$ cat config.mk
export PLATFORM = asap7
export DESIGN_NAME = ppu_mem_arbiter
export DESIGN_NICKNAME = d
export VERILOG_FILES = /design/src/rtl/ppu_mem_arbiter.sv
export SDC_FILE = /design/constraint.sdc
export NUM_CORES = 1
export LEC_CHECK = 0
export ABC_CLOCK_PERIOD_IN_PS = 165
export BUFFER_PORTS_ARGS = -buffer_cell BUFx2_ASAP7_75t_R
export CAP_MARGIN = 10
export CORE_MARGIN = 2
export CORE_UTILIZATION = 46
export CORNER = BC
export CTS_CLUSTER_SIZE = 14
export DETAILED_ROUTE_END_ITERATION = 7
export HOLD_SLACK_MARGIN = 2.0
export PLACE_DENSITY_LB_ADDON = 0.15
export SLEW_MARGIN = 20
export SYNTH_ARGS = -nofsm -noshare
export SYNTH_HDL_FRONTEND = slang
export SYNTH_SLANG_ARGS = --single-unit
export TNS_END_PERCENT = 50
$ cat constraint.sdc
# times in ps, capacitances in fF
create_clock -name clk -period 165 [get_ports clk]
set_input_delay 8.25 -clock clk [delete_from_list [all_inputs] [get_ports clk]]
set_output_delay 8.25 -clock clk [all_outputs]
set_load 2 [all_outputs]
$ cat src/rtl/ppu_mem_arbiter.sv
// PPU/CPU/OAM-DMA arbiter for the shared video memory bus.
// Define ARB_CPU_MODE_LOCKOUT_EN to lock the CPU out of OAM/VRAM by PPU mode.
module ppu_mem_arbiter #(
    parameter int          DMA_LEN      = 160,
    parameter logic [15:0] DMA_REG_ADDR = 16'hFF46
) (
    input  logic        clk,
    input  logic        rst_n,
    input  logic [15:0] cpu_addr,
    input  logic        cpu_rd,
    input  logic        cpu_wr,
    input  logic [7:0]  cpu_wdata,
    output logic [7:0]  cpu_rdata,
    input  logic        ppu_rd,
    input  logic [15:0] ppu_addr,
    output logic [7:0]  ppu_rdata,
    input  logic [1:0]  ppu_mode,
    output logic [15:0] mem_addr,
    output logic        mem_rd,
    output logic        mem_wr,
    output logic [7:0]  mem_wdata,
    input  logic [7:0]  mem_rdata,
    output logic        dma_active
);

    typedef enum logic [1:0] {
        S_IDLE,
        S_START,
        S_READ,
        S_WRITE
    } state_t;

    localparam logic [7:0] LAST_IDX = 8'(DMA_LEN - 1);

    state_t     state_q, state_d;
    logic [7:0] idx_q, idx_d;
    logic [7:0] src_q, src_d;
    logic       cpu_pend_q;
    logic       ppu_pend_q;
    logic [7:0] ppu_hold_q;

    logic cpu_vram, cpu_oam, trig;
    logic dma_own, locked, cpu_gnt, ppu_gnt;

    assign cpu_vram   = (cpu_addr[15:13] == 3'b100);
    assign cpu_oam    = (cpu_addr >= 16'hFE00) && (cpu_addr <= 16'hFE9F);
    assign trig       = cpu_wr && (cpu_addr == DMA_REG_ADDR);
    assign dma_own    = (state_q == S_READ) || (state_q == S_WRITE);
    assign dma_active = (state_q != S_IDLE);

`ifdef ARB_CPU_MODE_LOCKOUT_EN
    assign locked = (dma_active && (cpu_vram || cpu_oam))
                  || (cpu_oam && ppu_mode[1])
                  || (cpu_vram && (ppu_mode == 2'd3));
`else
    logic unused_mode;
    assign unused_mode = ^ppu_mode;
    assign locked      = dma_active && (cpu_vram || cpu_oam);
`endif

    assign ppu_gnt = ppu_rd && !dma_own;
    assign cpu_gnt = (cpu_rd || cpu_wr) && !dma_own && !ppu_rd
                   && !locked && !trig;

    // Read data is valid only the cycle after a grant; otherwise idle values.
    assign cpu_rdata = cpu_pend_q ? mem_rdata : 8'hFF;
    assign ppu_rdata = ppu_pend_q ? mem_rdata : ppu_hold_q;

    // DMA sequencing; a trigger write always restarts the transfer.
    always_comb begin
        state_d = state_q;
        idx_d   = idx_q;
        src_d   = src_q;
        case (state_q)
            S_START: begin
                state_d = S_READ;
                idx_d   = 8'h00;
            end
            S_READ:  state_d = S_WRITE;
            S_WRITE: begin
                if (idx_q < LAST_IDX) begin
                    state_d = S_READ;
                    idx_d   = idx_q + 8'h01;
                end else begin
                    state_d = S_IDLE;
                end
            end
            default: state_d = state_q;
        endcase
        if (trig) begin
            state_d = S_START;
            src_d   = cpu_wdata;
        end
    end

    // Bus owner mux: DMA, then PPU, then CPU; forced quiet in reset.
    always_comb begin
        mem_addr  = 16'h0000;
        mem_rd    = 1'b0;
        mem_wr    = 1'b0;
        mem_wdata = 8'h00;
        if (!rst_n) begin
            mem_rd = 1'b0;
        end else if (state_q == S_READ) begin
            mem_rd   = 1'b1;
            mem_addr = {src_q, 8'h00} + {8'h00, idx_q};
        end else if (state_q == S_WRITE) begin
            mem_wr    = 1'b1;
            mem_addr  = 16'hFE00 + {8'h00, idx_q};
            mem_wdata = mem_rdata;
        end else if (ppu_rd) begin
            mem_rd   = 1'b1;
            mem_addr = ppu_addr;
        end else if (cpu_gnt) begin
            mem_addr = cpu_addr;
            if (cpu_wr) begin
                mem_wr    = 1'b1;
                mem_wdata = cpu_wdata;
            end else begin
                mem_rd = 1'b1;
            end
        end
    end

    // State, DMA pointers and read-return tracking.
    always_ff @(posedge clk or negedge rst_n) begin
        if (!rst_n) begin
            state_q    <= S_IDLE;
            idx_q      <= 8'h00;
            src_q      <= 8'h00;
            cpu_pend_q <= 1'b0;
            ppu_pend_q <= 1'b0;
            ppu_hold_q <= 8'h00;
        end else begin
            state_q    <= state_d;
            idx_q      <= idx_d;
            src_q      <= src_d;
            cpu_pend_q <= cpu_gnt && !cpu_wr;
            ppu_pend_q <= ppu_gnt;
            if (ppu_pend_q) begin
                ppu_hold_q <= mem_rdata;
            end
        end
    end

endmodule
==> flow_metrics.env, run 1 <==
export IMPL_status="finished with violations"
export IMPL_violations="setup timing"
export IMPL_grt_pass1_wl_microns=1660
export IMPL_crit_path_max_fanout=6
export IMPL_powerDensity_nw_per_um2=13000
export IMPL_num_rows=30
export IMPL_synthTopCellsByArea="DFFASRHQNx1, AO21x1, OA21x2, AO32x1, AND3x1"
export IMPL_drv_slew=0
export IMPL_cts_tree="done"
export IMPL_initial_core_util_pct=48.3
export IMPL_yosysTopAreaCell="DFFASRHQNx1"
export IMPL_io_buffer_count=95
export IMPL_critPathArrivalTime_ps=223
export IMPL_finalCritPeriodShare_pct=140
export IMPL_dr_total_vias=3521
export IMPL_drive_gt1_share_pct=54.0
export IMPL_globalplace_congestion=0.542
export IMPL_die_h_microns=12.4
export IMPL_reg2reg_depth=6
export IMPL_slew_headroom_pct=80.4
export IMPL_grt_ovfl_total=0
export IMPL_startpoint_type="register"
export IMPL_yosys_register_bits=28
export IMPL_skew_ps=3.29
export IMPL_layout_min_cycle_time_ps=231
export IMPL_drt_drc_violations_left=0
export IMPL_r2r_slack_ps=-14
export IMPL_final_antenna_net_count=0
export IMPL_regArea_sq_um=10.6
export IMPL_p_int_uw=412
export IMPL_cts_buffer_depth=2
export IMPL_whs_path_depth=5
export IMPL_critical_path_class="reg2out"
export IMPL_final_common_cell="BUFx2"
export IMPL_p_switching_uw=222
export IMPL_dpl_hpwl_microns=851
export IMPL_synth_distinct_cells=30
export IMPL_grt_pass1_vias=3264
export IMPL_htreeDepth=1
export IMPL_postLayoutCellArea_sq_um=48.8
export IMPL_yosys_area_top_type_share_pct=32.4
export IMPL_drt_iter0_drc=116
export IMPL_hold_viol=0
export IMPL_routed_via_density=6.90
export IMPL_layout_setup_ws_ps=-65.9
export IMPL_diodes=0
export IMPL_ir_drop_mv=3.88
export IMPL_yosysSeqAreaShare_pct=32.4
export IMPL_clock_root_buffer="BUFx2"
export IMPL_dr_pass1_iters=4
export IMPL_cts_sinks=28
export IMPL_synthCells=267
export IMPL_critPathCaptureType="output pin"
export IMPL_synth_area_sq_um=32.8
export IMPL_combPwrFrac_pct=42.5
export IMPL_wl_microns=1080
export IMPL_clock_fmax_ghz=4.33
export IMPL_worstSkewPairLatency_ps=38
export IMPL_die_width_microns=12.4
export IMPL_swShare_pct=35.0
export IMPL_p_leak_uw=0.0321
export IMPL_cts_clk_slew_worst_paths_ps=35
export IMPL_pre_cts_slack_ps=-19.4
export IMPL_io_pins=98
export IMPL_wl_per_cell_microns=2.12
export IMPL_cts_buffers=3
export IMPL_grt_max_degree=27
export IMPL_min_path_type="in2reg"
export IMPL_worstMarginPinSlew_ps=62.6
export IMPL_areaGrowthSynthToFinish_pct=48.9
export IMPL_drv_cap=0
export IMPL_fin_nets=506
export IMPL_placed_area_sq_um=45.1
export IMPL_multiInputGateArea_sq_um=19.5
export IMPL_grt_usage_pct=8.33
export IMPL_pwr_share_clk_pct=20.3
export IMPL_fp_coreArea_sq_um=67.8
export IMPL_rsz0062_at_grt="yes"
export IMPL_die_area_sq_um=155
export IMPL_fill_cells=420
export IMPL_avgSynthCellArea_sq_um=0.123
export IMPL_synth_warnings=1
export IMPL_setup_viol=36
export IMPL_required_ps=157
export IMPL_final_cell_mix="BUFx2, BUFx3, AO21x1"
export IMPL_p_seq_share_pct=37.2
cell families (layout without fill, tap and decap cells):
family,count (synthesis),count (layout),share of synthesized area [%]
compound gates,105,105,34.2
simple gates,87,87,25.0
other cells,1,28,0.134
flops,28,28,32.4
buf+inv,46,202,8.23
worst paths after layout:
check,to,startpoint
worst max register to register,idx_q[3],state_q[1]
max in group asynchronous,ppu_hold_q[5],rst_n
worst min register to register,ppu_hold_q[1],ppu_hold_q[1]
worst min-delay path,ppu_hold_q[1],mem_rdata[1]
worst max-delay path,mem_addr[1],state_q[1]
min in group asynchronous,ppu_hold_q[3],rst_n
through the flow:
| stage | instances | hold slack (ps) | util [%] | setup TNS (ps) | total power [uW] |
|---|---|---|---|---|---|
| final | 510 | 5.15 | 72.0 | -1703 | 634 |
| after global routing | 510 | 3.65 | 72.0 | -1925 | 658 |
| after CTS | 509 | 2.10 | 71.7 | -1680 | 633 |
| after detailed placement | 470 | 13.3 | 66.5 | -436 | 483 |
| after global placement | 470 | 13.5 | 66.5 | -401 | 481 |
| after floorplan | 294 | -8.65 | - | -290 | 381 |
registers in the layout (all words and copies together), names as in the netlist:
register	flops
cpu_pend_q	1
idx_q	8
ppu_hold_q	8
ppu_pend_q	1
src_q	8
state_q	2
worst max-delay path, stage by stage (launching register included):
cell         delay [ps]
DFFASRHQNx1          56
AND2x4               20
OR4x1                25
OA21x2               27
BUFx6f               17
AO32x1               22
BUFx3                15
synthesized netlist by cell type:
cell type,number
AND5x2,1
TIEHIx1,1
INVx1,27
AO33x2,1
OR5x1,2
BUFx6f,1
OA21x2,23
AOI22x1,1
AO22x1,4
NOR3x1,1
BUFx2,14
AND4x1,4
BUFx3,4
DFFASRHQNx1,28
NAND2x1,14
AO32x1,19
AND2x2,12
OA221x2,1
OA211x2,16
AND4x2,2
AOI211x1,1
AO21x1,34
OR2x2,10
OR3x1,4
NOR2x1,6
AND5x1,2
OR4x1,5
AND3x1,24
AOI21x1,1
OAI21x1,4
power by group through the flow:
stage          Combinational, uW  Sequential (uW)  Clock [uW]
3_3_place_gp                 240              241           0
2_1_floorplan                138              243           0
4_1_cts                      266              236         131
3_5_place_dp                 242              241           0
6_report                     269              236         129
5_1_grt                      280              238         139
layout make-up:
class / instances / area share [%]
multi-input cells: 192 / 39.9
repair buffers: 171 / 29.0
flip-flops and latches: 28 / 21.8
well taps: 60 / 3.59
tie cells: 28 / 2.51
inverters: 27 / 2.45
clock buffers: 4 / 0.807
timing repair:
item | 4_1_cts | 5_1_grt
gates resized for setup | 31 | 6
pin swaps | 13 | 2
hold buffers | 33 | 1
hold endpoints to repair | 34 | 1
setup endpoints to repair | 42 | 44
setup buffers | 1 | 0
gates cloned | 1 | 0
per-layer routing:
layer | global-route usage (%) | vias to the layer above | routed length [microns]
M1 | - | 1327 | -
M2 | 18.1 | 1839 | 378
M3 | 16.7 | 307 | 494
M4 | 3.51 | 48 | 154
M5 | 2.23 | 0 | 53
M6 | 0 | 0 | 0
M7 | 0 | - | 0
No activity file was read; power rests on OpenSTA's default activity.
==> run 2, diff against run 1 <==
==> constraint.sdc (replaced) <==
# times in ps, capacitances in fF
create_clock -name clk -period 165 [get_ports clk]
set_input_delay 24.75 -clock clk [delete_from_list [all_inputs] [get_ports clk]]
set_output_delay 24.75 -clock clk [all_outputs]
set_load 2 [all_outputs]
==> flow_metrics.env, run 2 (synthesis gave the netlist of run 1 again) <==
export IMPL_final_common_cell="BUFx3"
export IMPL_areaGrowthSynthToFinish_pct=47.7
export IMPL_crit_path_max_fanout=6
export IMPL_drv_cap=0
export IMPL_num_rows=30
export IMPL_grt_usage_pct=7.94
export IMPL_critPathArrivalTime_ps=225
export IMPL_final_setup_tns_ps=-2281
export IMPL_r2r_start="state_q[1]"
export IMPL_grt_max_degree=17
export IMPL_rsz0062_at_grt="yes"
export IMPL_cts_buffers=3
export IMPL_cts_tree="done"
export IMPL_ir_drop_mv=4.18
export IMPL_reg2reg_depth=6
export IMPL_worstMarginPinSlew_ps=62.0
export IMPL_drv_slew=0
export IMPL_cts_sinks=28
export IMPL_whs_path_depth=3
export IMPL_dr_pass1_iters=4
export IMPL_grt_ovfl_total=0
export IMPL_final_antenna_net_count=0
export IMPL_drt_iter0_drc=132
export IMPL_io_pins=98
export IMPL_fp_coreArea_sq_um=67.8
export IMPL_r2r_slack_ps=-15
export IMPL_clock_fmax_ghz=4.00
export IMPL_grt_pass1_wl_microns=1610
export IMPL_powerDensity_nw_per_um2=12700
export IMPL_die_width_microns=12.4
export IMPL_cts_clk_slew_worst_paths_ps=36
export IMPL_skew_ps=3.75
export IMPL_grt_pass1_vias=3170
export IMPL_whs_ps=4.09
export IMPL_drt_drc_violations_left=0
export IMPL_htreeDepth=1
export IMPL_hold_viol=0
export IMPL_wl_m2_microns=352
export IMPL_diodes=0
export IMPL_startpoint_type="register"
export IMPL_dr_total_vias=3436
export IMPL_min_path_type="in2reg"
export IMPL_fin_nets=494
export IMPL_layout_min_cycle_time_ps=250
export IMPL_worstSkewPairLatency_ps=39
export IMPL_holdPathEnd="src_q[6]"
export IMPL_dpl_hpwl_microns=851
export IMPL_globalplace_congestion=0.564
export IMPL_io_buffer_count=95
export IMPL_initial_core_util_pct=48.3
export IMPL_slew_headroom_pct=80.6
export IMPL_critPathCaptureType="output pin"
export IMPL_m4WireLength_microns=164
export IMPL_die_h_microns=12.4
export IMPL_routed_via_density=6.90
export IMPL_setup_viol=43
export IMPL_required_ps=140
export IMPL_drive_gt1_share_pct=53.4
export IMPL_clock_root_buffer="BUFx2"
export IMPL_wl_m3_microns=467
export IMPL_die_area_sq_um=155
export IMPL_holdCritStartpoint="cpu_wdata[6]"
export IMPL_p_leak_uw=0.0329
export IMPL_layout_setup_ws_ps=-85.2
export IMPL_critical_path_class="reg2out"
export IMPL_status="finished with violations"
export IMPL_wl_microns=1040
export IMPL_top_regs="idx_q: 8 flops, ppu_hold_q: 8 flops, src_q: 8 flops"
export IMPL_violations="setup timing"
export IMPL_final_cell_mix="BUFx3, BUFx2, AO21x1"
export IMPL_wl_per_cell_microns=2.09
export IMPL_cts_buffer_depth=2
export IMPL_finalCritPeriodShare_pct=152
export IMPL_timing_rr_end="idx_q[1]"
-- run 2: cell types whose count changed in the layout (fill, tap and decap cells not counted), sizes merged --
cell	before	now
BUF	175	162
INV	27	28
-- run 2: metal layers --
layer	part of all wire (%)	vias to the layer above	track usage (%)
M3	45	305	15.2
M5	5.5	0	2.60
M1	-	1303	-
M6	0	0	0
M7	0	-	0
M4	16	46	3.90
M2	34	1782	17.1
-- run 2: power breakdown --
part	leakage [uW]	total, uW	internal, uW	switching, uW
Sequential	0.00303	231	210	20.4
Combinational	0.0297	274	153	121
Clock	0.000179	111	28.9	81.6
Total	0.0329	615	392	223
-- run 2: worst max path at each step --
stage	from	endpoint	slack [ps]
final	state_q[1]	mem_addr[1]	-85
after global routing	state_q[1]	mem_addr[1]	-92
after CTS	state_q[1]	mem_addr[14]	-84
after detailed placement	cpu_addr[9]	mem_wr	-41
after global placement	cpu_addr[9]	mem_addr[1]	-40
after floorplan	cpu_addr[9]	mem_addr[13]	-35
-- run 2: final cells by class --
cell class / instances / area (sq um)
multi-input combinational: 192 / 19.5
fill: 397 / 19.4
timing repair buffer: 159 / 13.7
sequential: 28 / 10.6
tap: 60 / 1.75
inverter: 27 / 1.24
tie: 28 / 1.22
clock buffer: 3 / 0.219
clock inverter: 1 / 0.0729
-- run 2: through the flow --
| step | cell area [sq um] | power, uW | instances | setup slack [ps] | util, % |
|---|---|---|---|---|---|
| global route | 48.4 | 637 | 498 | -92.1 | 71.4 |
| global placement | 45.9 | 493 | 479 | -40.3 | 67.6 |
| detailed placement | 45.9 | 494 | 479 | -41.3 | 67.6 |
| floorplan | 34.1 | 381 | 294 | -34.9 | - |
| finish | 48.4 | 615 | 498 | -85.2 | 71.4 |
| CTS | 47.9 | 615 | 495 | -83.9 | 70.7 |
-- run 2: critical path, stage by stage (launching register included) --
cell and delay (ps):
DFFASRHQNx1 55, AND2x4 20, OR4x1 26, OA21x2 28, BUFx6f 18, AO32x1 22
BUFx3 15
-- run 2: what timing repair did --
action	in CTS	in global routing
hold buffers	11	0
endpoints found under the setup margin	52	52
pin swaps	20	3
cloned	1	0
setup buffers	0	3
hold endpoints to repair	12	0
resized for setup	45	12
==> run 3, diff against run 2 <==
--- a/config.mk
+++ b/config.mk
@@ -5,11 +5,12 @@
 export SDC_FILE = /design/constraint.sdc
 export NUM_CORES = 1
 export LEC_CHECK = 0
+export ABC_AREA = 1
 export ABC_CLOCK_PERIOD_IN_PS = 165
 export BUFFER_PORTS_ARGS = -buffer_cell BUFx2_ASAP7_75t_R
 export CAP_MARGIN = 10
 export CORE_MARGIN = 2
-export CORE_UTILIZATION = 46
+export CORE_UTILIZATION = 48
 export CORNER = BC
 export CTS_CLUSTER_SIZE = 14
 export DETAILED_ROUTE_END_ITERATION = 7
==> flow_metrics.env, run 3 <==
export IMPL_cts_tree="done"
export IMPL_wl_m2_microns=323
export IMPL_p_leak_uw=0.0369
export IMPL_wl_m3_microns=490
export IMPL_io_buffer_count=95
export IMPL_avgSynthCellArea_sq_um=0.144
export IMPL_path_cells="INVx6 -> OR2x6 -> INVx6 -> OAI21x1 -> AOI21x1 -> BUFx6f -> NAND3x1 -> AOI21x1 -> BUFx2"
export IMPL_violations="setup timing"
export IMPL_grt_max_degree=29
export IMPL_die_width_microns=13.0
export IMPL_critPathCaptureType="output pin"
export IMPL_status="finished with violations"
export IMPL_hold_viol=0
export IMPL_dr_total_vias=3170
export IMPL_setup_viol=52
export IMPL_crit_path_max_fanout=9
export IMPL_final_setup_tns_ps=-2578
export IMPL_synth_flop_cell="DFFASRHQNx1"
export IMPL_final_util_pct=72.8
export IMPL_highest_layer="M6"
export IMPL_grt_pass1_vias=3127
export IMPL_post_synth_top_count_cell="AOI21x1"
export IMPL_globalplace_congestion=0.546
export IMPL_reg2reg_depth=9
export IMPL_top_regs="idx_q: 8 flops, ppu_hold_q: 8 flops, src_q: 8 flops"
export IMPL_min_path_type="in2reg"
export IMPL_io_pins=98
export IMPL_drv_slew=0
export IMPL_critPathArrivalTime_ps=227
export IMPL_cts_clk_slew_worst_paths_ps=36
export IMPL_synthCells=269
export IMPL_r2r_start="state_q[1]"
export IMPL_dpl_hpwl_microns=844
export IMPL_clock_root_buffer="BUFx2"
export IMPL_grt_usage_pct=7.23
export IMPL_drt_drc_violations_left=0
export IMPL_yosys_register_bits=28
export IMPL_synthTopCellsByArea="DFFASRHQNx1, NAND3x2, AOI21x1, NAND2x1, NOR2x1"
export IMPL_initial_core_util_pct=50.2
export IMPL_num_rows=32
export IMPL_routed_via_density=5.97
export IMPL_cts_buffer_depth=2
export IMPL_crit_path_top_delay_cell="DFFASRHQNx1"
export IMPL_yosysTopAreaCell="DFFASRHQNx1"
export IMPL_grt_ovfl_total=0
export IMPL_final_common_cell="BUFx2"
export IMPL_cts_buffers=3
export IMPL_worstSkewPairLatency_ps=41
export IMPL_drt_iter0_drc=58
export IMPL_diodes=0
export IMPL_m4WireLength_microns=95
export IMPL_finalCritPeriodShare_pct=153
export IMPL_wl_per_cell_microns=1.85
export IMPL_holdPathEnd="src_q[0]"
export IMPL_wl_microns=980
export IMPL_final_antenna_net_count=0
export IMPL_skew_ps=5.30
export IMPL_dr_pass1_iters=4
export IMPL_cts_sinks=28
export IMPL_yosysSeqAreaShare_pct=27.5
export IMPL_areaGrowthSynthToFinish_pct=45.0
export IMPL_die_h_microns=13.0
export IMPL_whs_path_depth=3
export IMPL_r2r_slack_ps=-26
export IMPL_holdCritStartpoint="cpu_wdata[0]"
export IMPL_synth_area_sq_um=38.6
export IMPL_grt_pass1_wl_microns=1560
export IMPL_synth_warnings=1
export IMPL_layout_setup_ws_ps=-86.8
export IMPL_yosys_area_top_type_share_pct=27.5
export IMPL_synth_distinct_cells=31
export IMPL_synthTopCellsByCount="AOI21x1, NAND2x1, DFFASRHQNx1"
export IMPL_ir_drop_mv=6.37
export IMPL_final_cell_mix="BUFx2, BUFx3, AOI21x1"
export IMPL_critical_path_class="reg2out"
export IMPL_drv_cap=0
export IMPL_powerDensity_nw_per_um2=24300
export IMPL_die_area_sq_um=168
export IMPL_regArea_sq_um=10.6
export IMPL_rsz0062_at_grt="yes"
export IMPL_startpoint_type="register"
export IMPL_worstMarginPinSlew_ps=67.1
export IMPL_htreeDepth=1
export IMPL_fill_cells=408
export IMPL_async_flop_share_pct=100
export IMPL_drive_gt1_share_pct=55.5
export IMPL_crit_path_max_incr_delay_ps=60
export IMPL_fp_coreArea_sq_um=77.0
export IMPL_required_ps=140
export IMPL_slew_headroom_pct=79.0
export IMPL_clock_fmax_ghz=3.97
export IMPL_timing_rr_end="cpu_pend_q"
export IMPL_fin_nets=523
export IMPL_multiInputGateArea_sq_um=25.1
export IMPL_layout_min_cycle_time_ps=252
[run 3: worst max path at each step]
stage	endpoint	cells past startpoint	slack [ps]	startpoint
detailed placement	mem_rd	10	-41	cpu_addr[8]
floorplan	idx_q[4]	8	-36	idx_q[0]
finish	mem_rd	9	-87	state_q[1]
global placement	mem_rd	10	-39	cpu_addr[8]
CTS	mem_rd	9	-87	state_q[1]
global route	mem_rd	9	-94	state_q[1]
[run 3: area by class of cell]
class | count | area share [%]
clock buffer | 3 | 0.390
clock inverter | 1 | 0.130
inverter | 25 | 2.39
multi-input combinational | 200 | 44.8
sequential | 28 | 18.9
tap | 64 | 3.33
tie | 28 | 2.19
timing repair buffer | 182 | 27.8
[run 3: worst max-delay path: cells and delay by family (launching register included)]
kind                   cells  cell delay (ps)
flip-flops                 1               60
buffers and inverters      4               55
AO/OA/AOI/OAI              3               39
AND/OR/NAND/NOR            2               32
[run 3: report_power, final]
group	internal [uW]	switching, uW	total, uW	leakage [uW]
clock	28.9	85.6	115	0.000179
sequential	330	42.3	373	0.00335
combinational	431	443	874	0.0334
[run 3: logic make-up (layout without fill, tap and decap cells)]
kind of cell    count (synthesis)  after routing  share of synthesized area (%)
compound gates                 87             87                           25.3
buf+inv                        40            211                           7.85
flops                          28             28                           27.5
other cells                     1             28                          0.113
simple gates                  113            113                           39.3
[run 3: timing repair]
item                                   4_1_cts  5_1_grt
endpoints found under the hold margin       21        0
setup endpoints to repair                   52       52
resized for setup                           27        2
hold buffers                                16        0
pin swaps                                   10        4
setup buffers                                2        0
[run 3: layer usage]
metal | track usage (%) | vias to the layer above
M5 | 2.80 | 2
M7 | 0 | -
M6 | 0 | 0
M4 | 2.55 | 63
M3 | 15.3 | 183
M2 | 14.5 | 1676
M1 | - | 1246
[run 3: metrics by stage]
stage / hold WS [ps] / area [sq um] / worst slack, ps / power (uW) / std cells
finish: 5.57 / 56.0 / -86.8 / 1360 / 531
global route: 3.66 / 56.0 / -93.9 / 1410 / 531
CTS: 5.40 / 55.9 / -87.2 / 1370 / 531
detailed placement: 41.0 / 53.7 / -40.7 / 1240 / 509
global placement: 41.1 / 53.7 / -38.9 / 1230 / 509
floorplan: 7.85 / 39.8 / -35.6 / 879 / 296
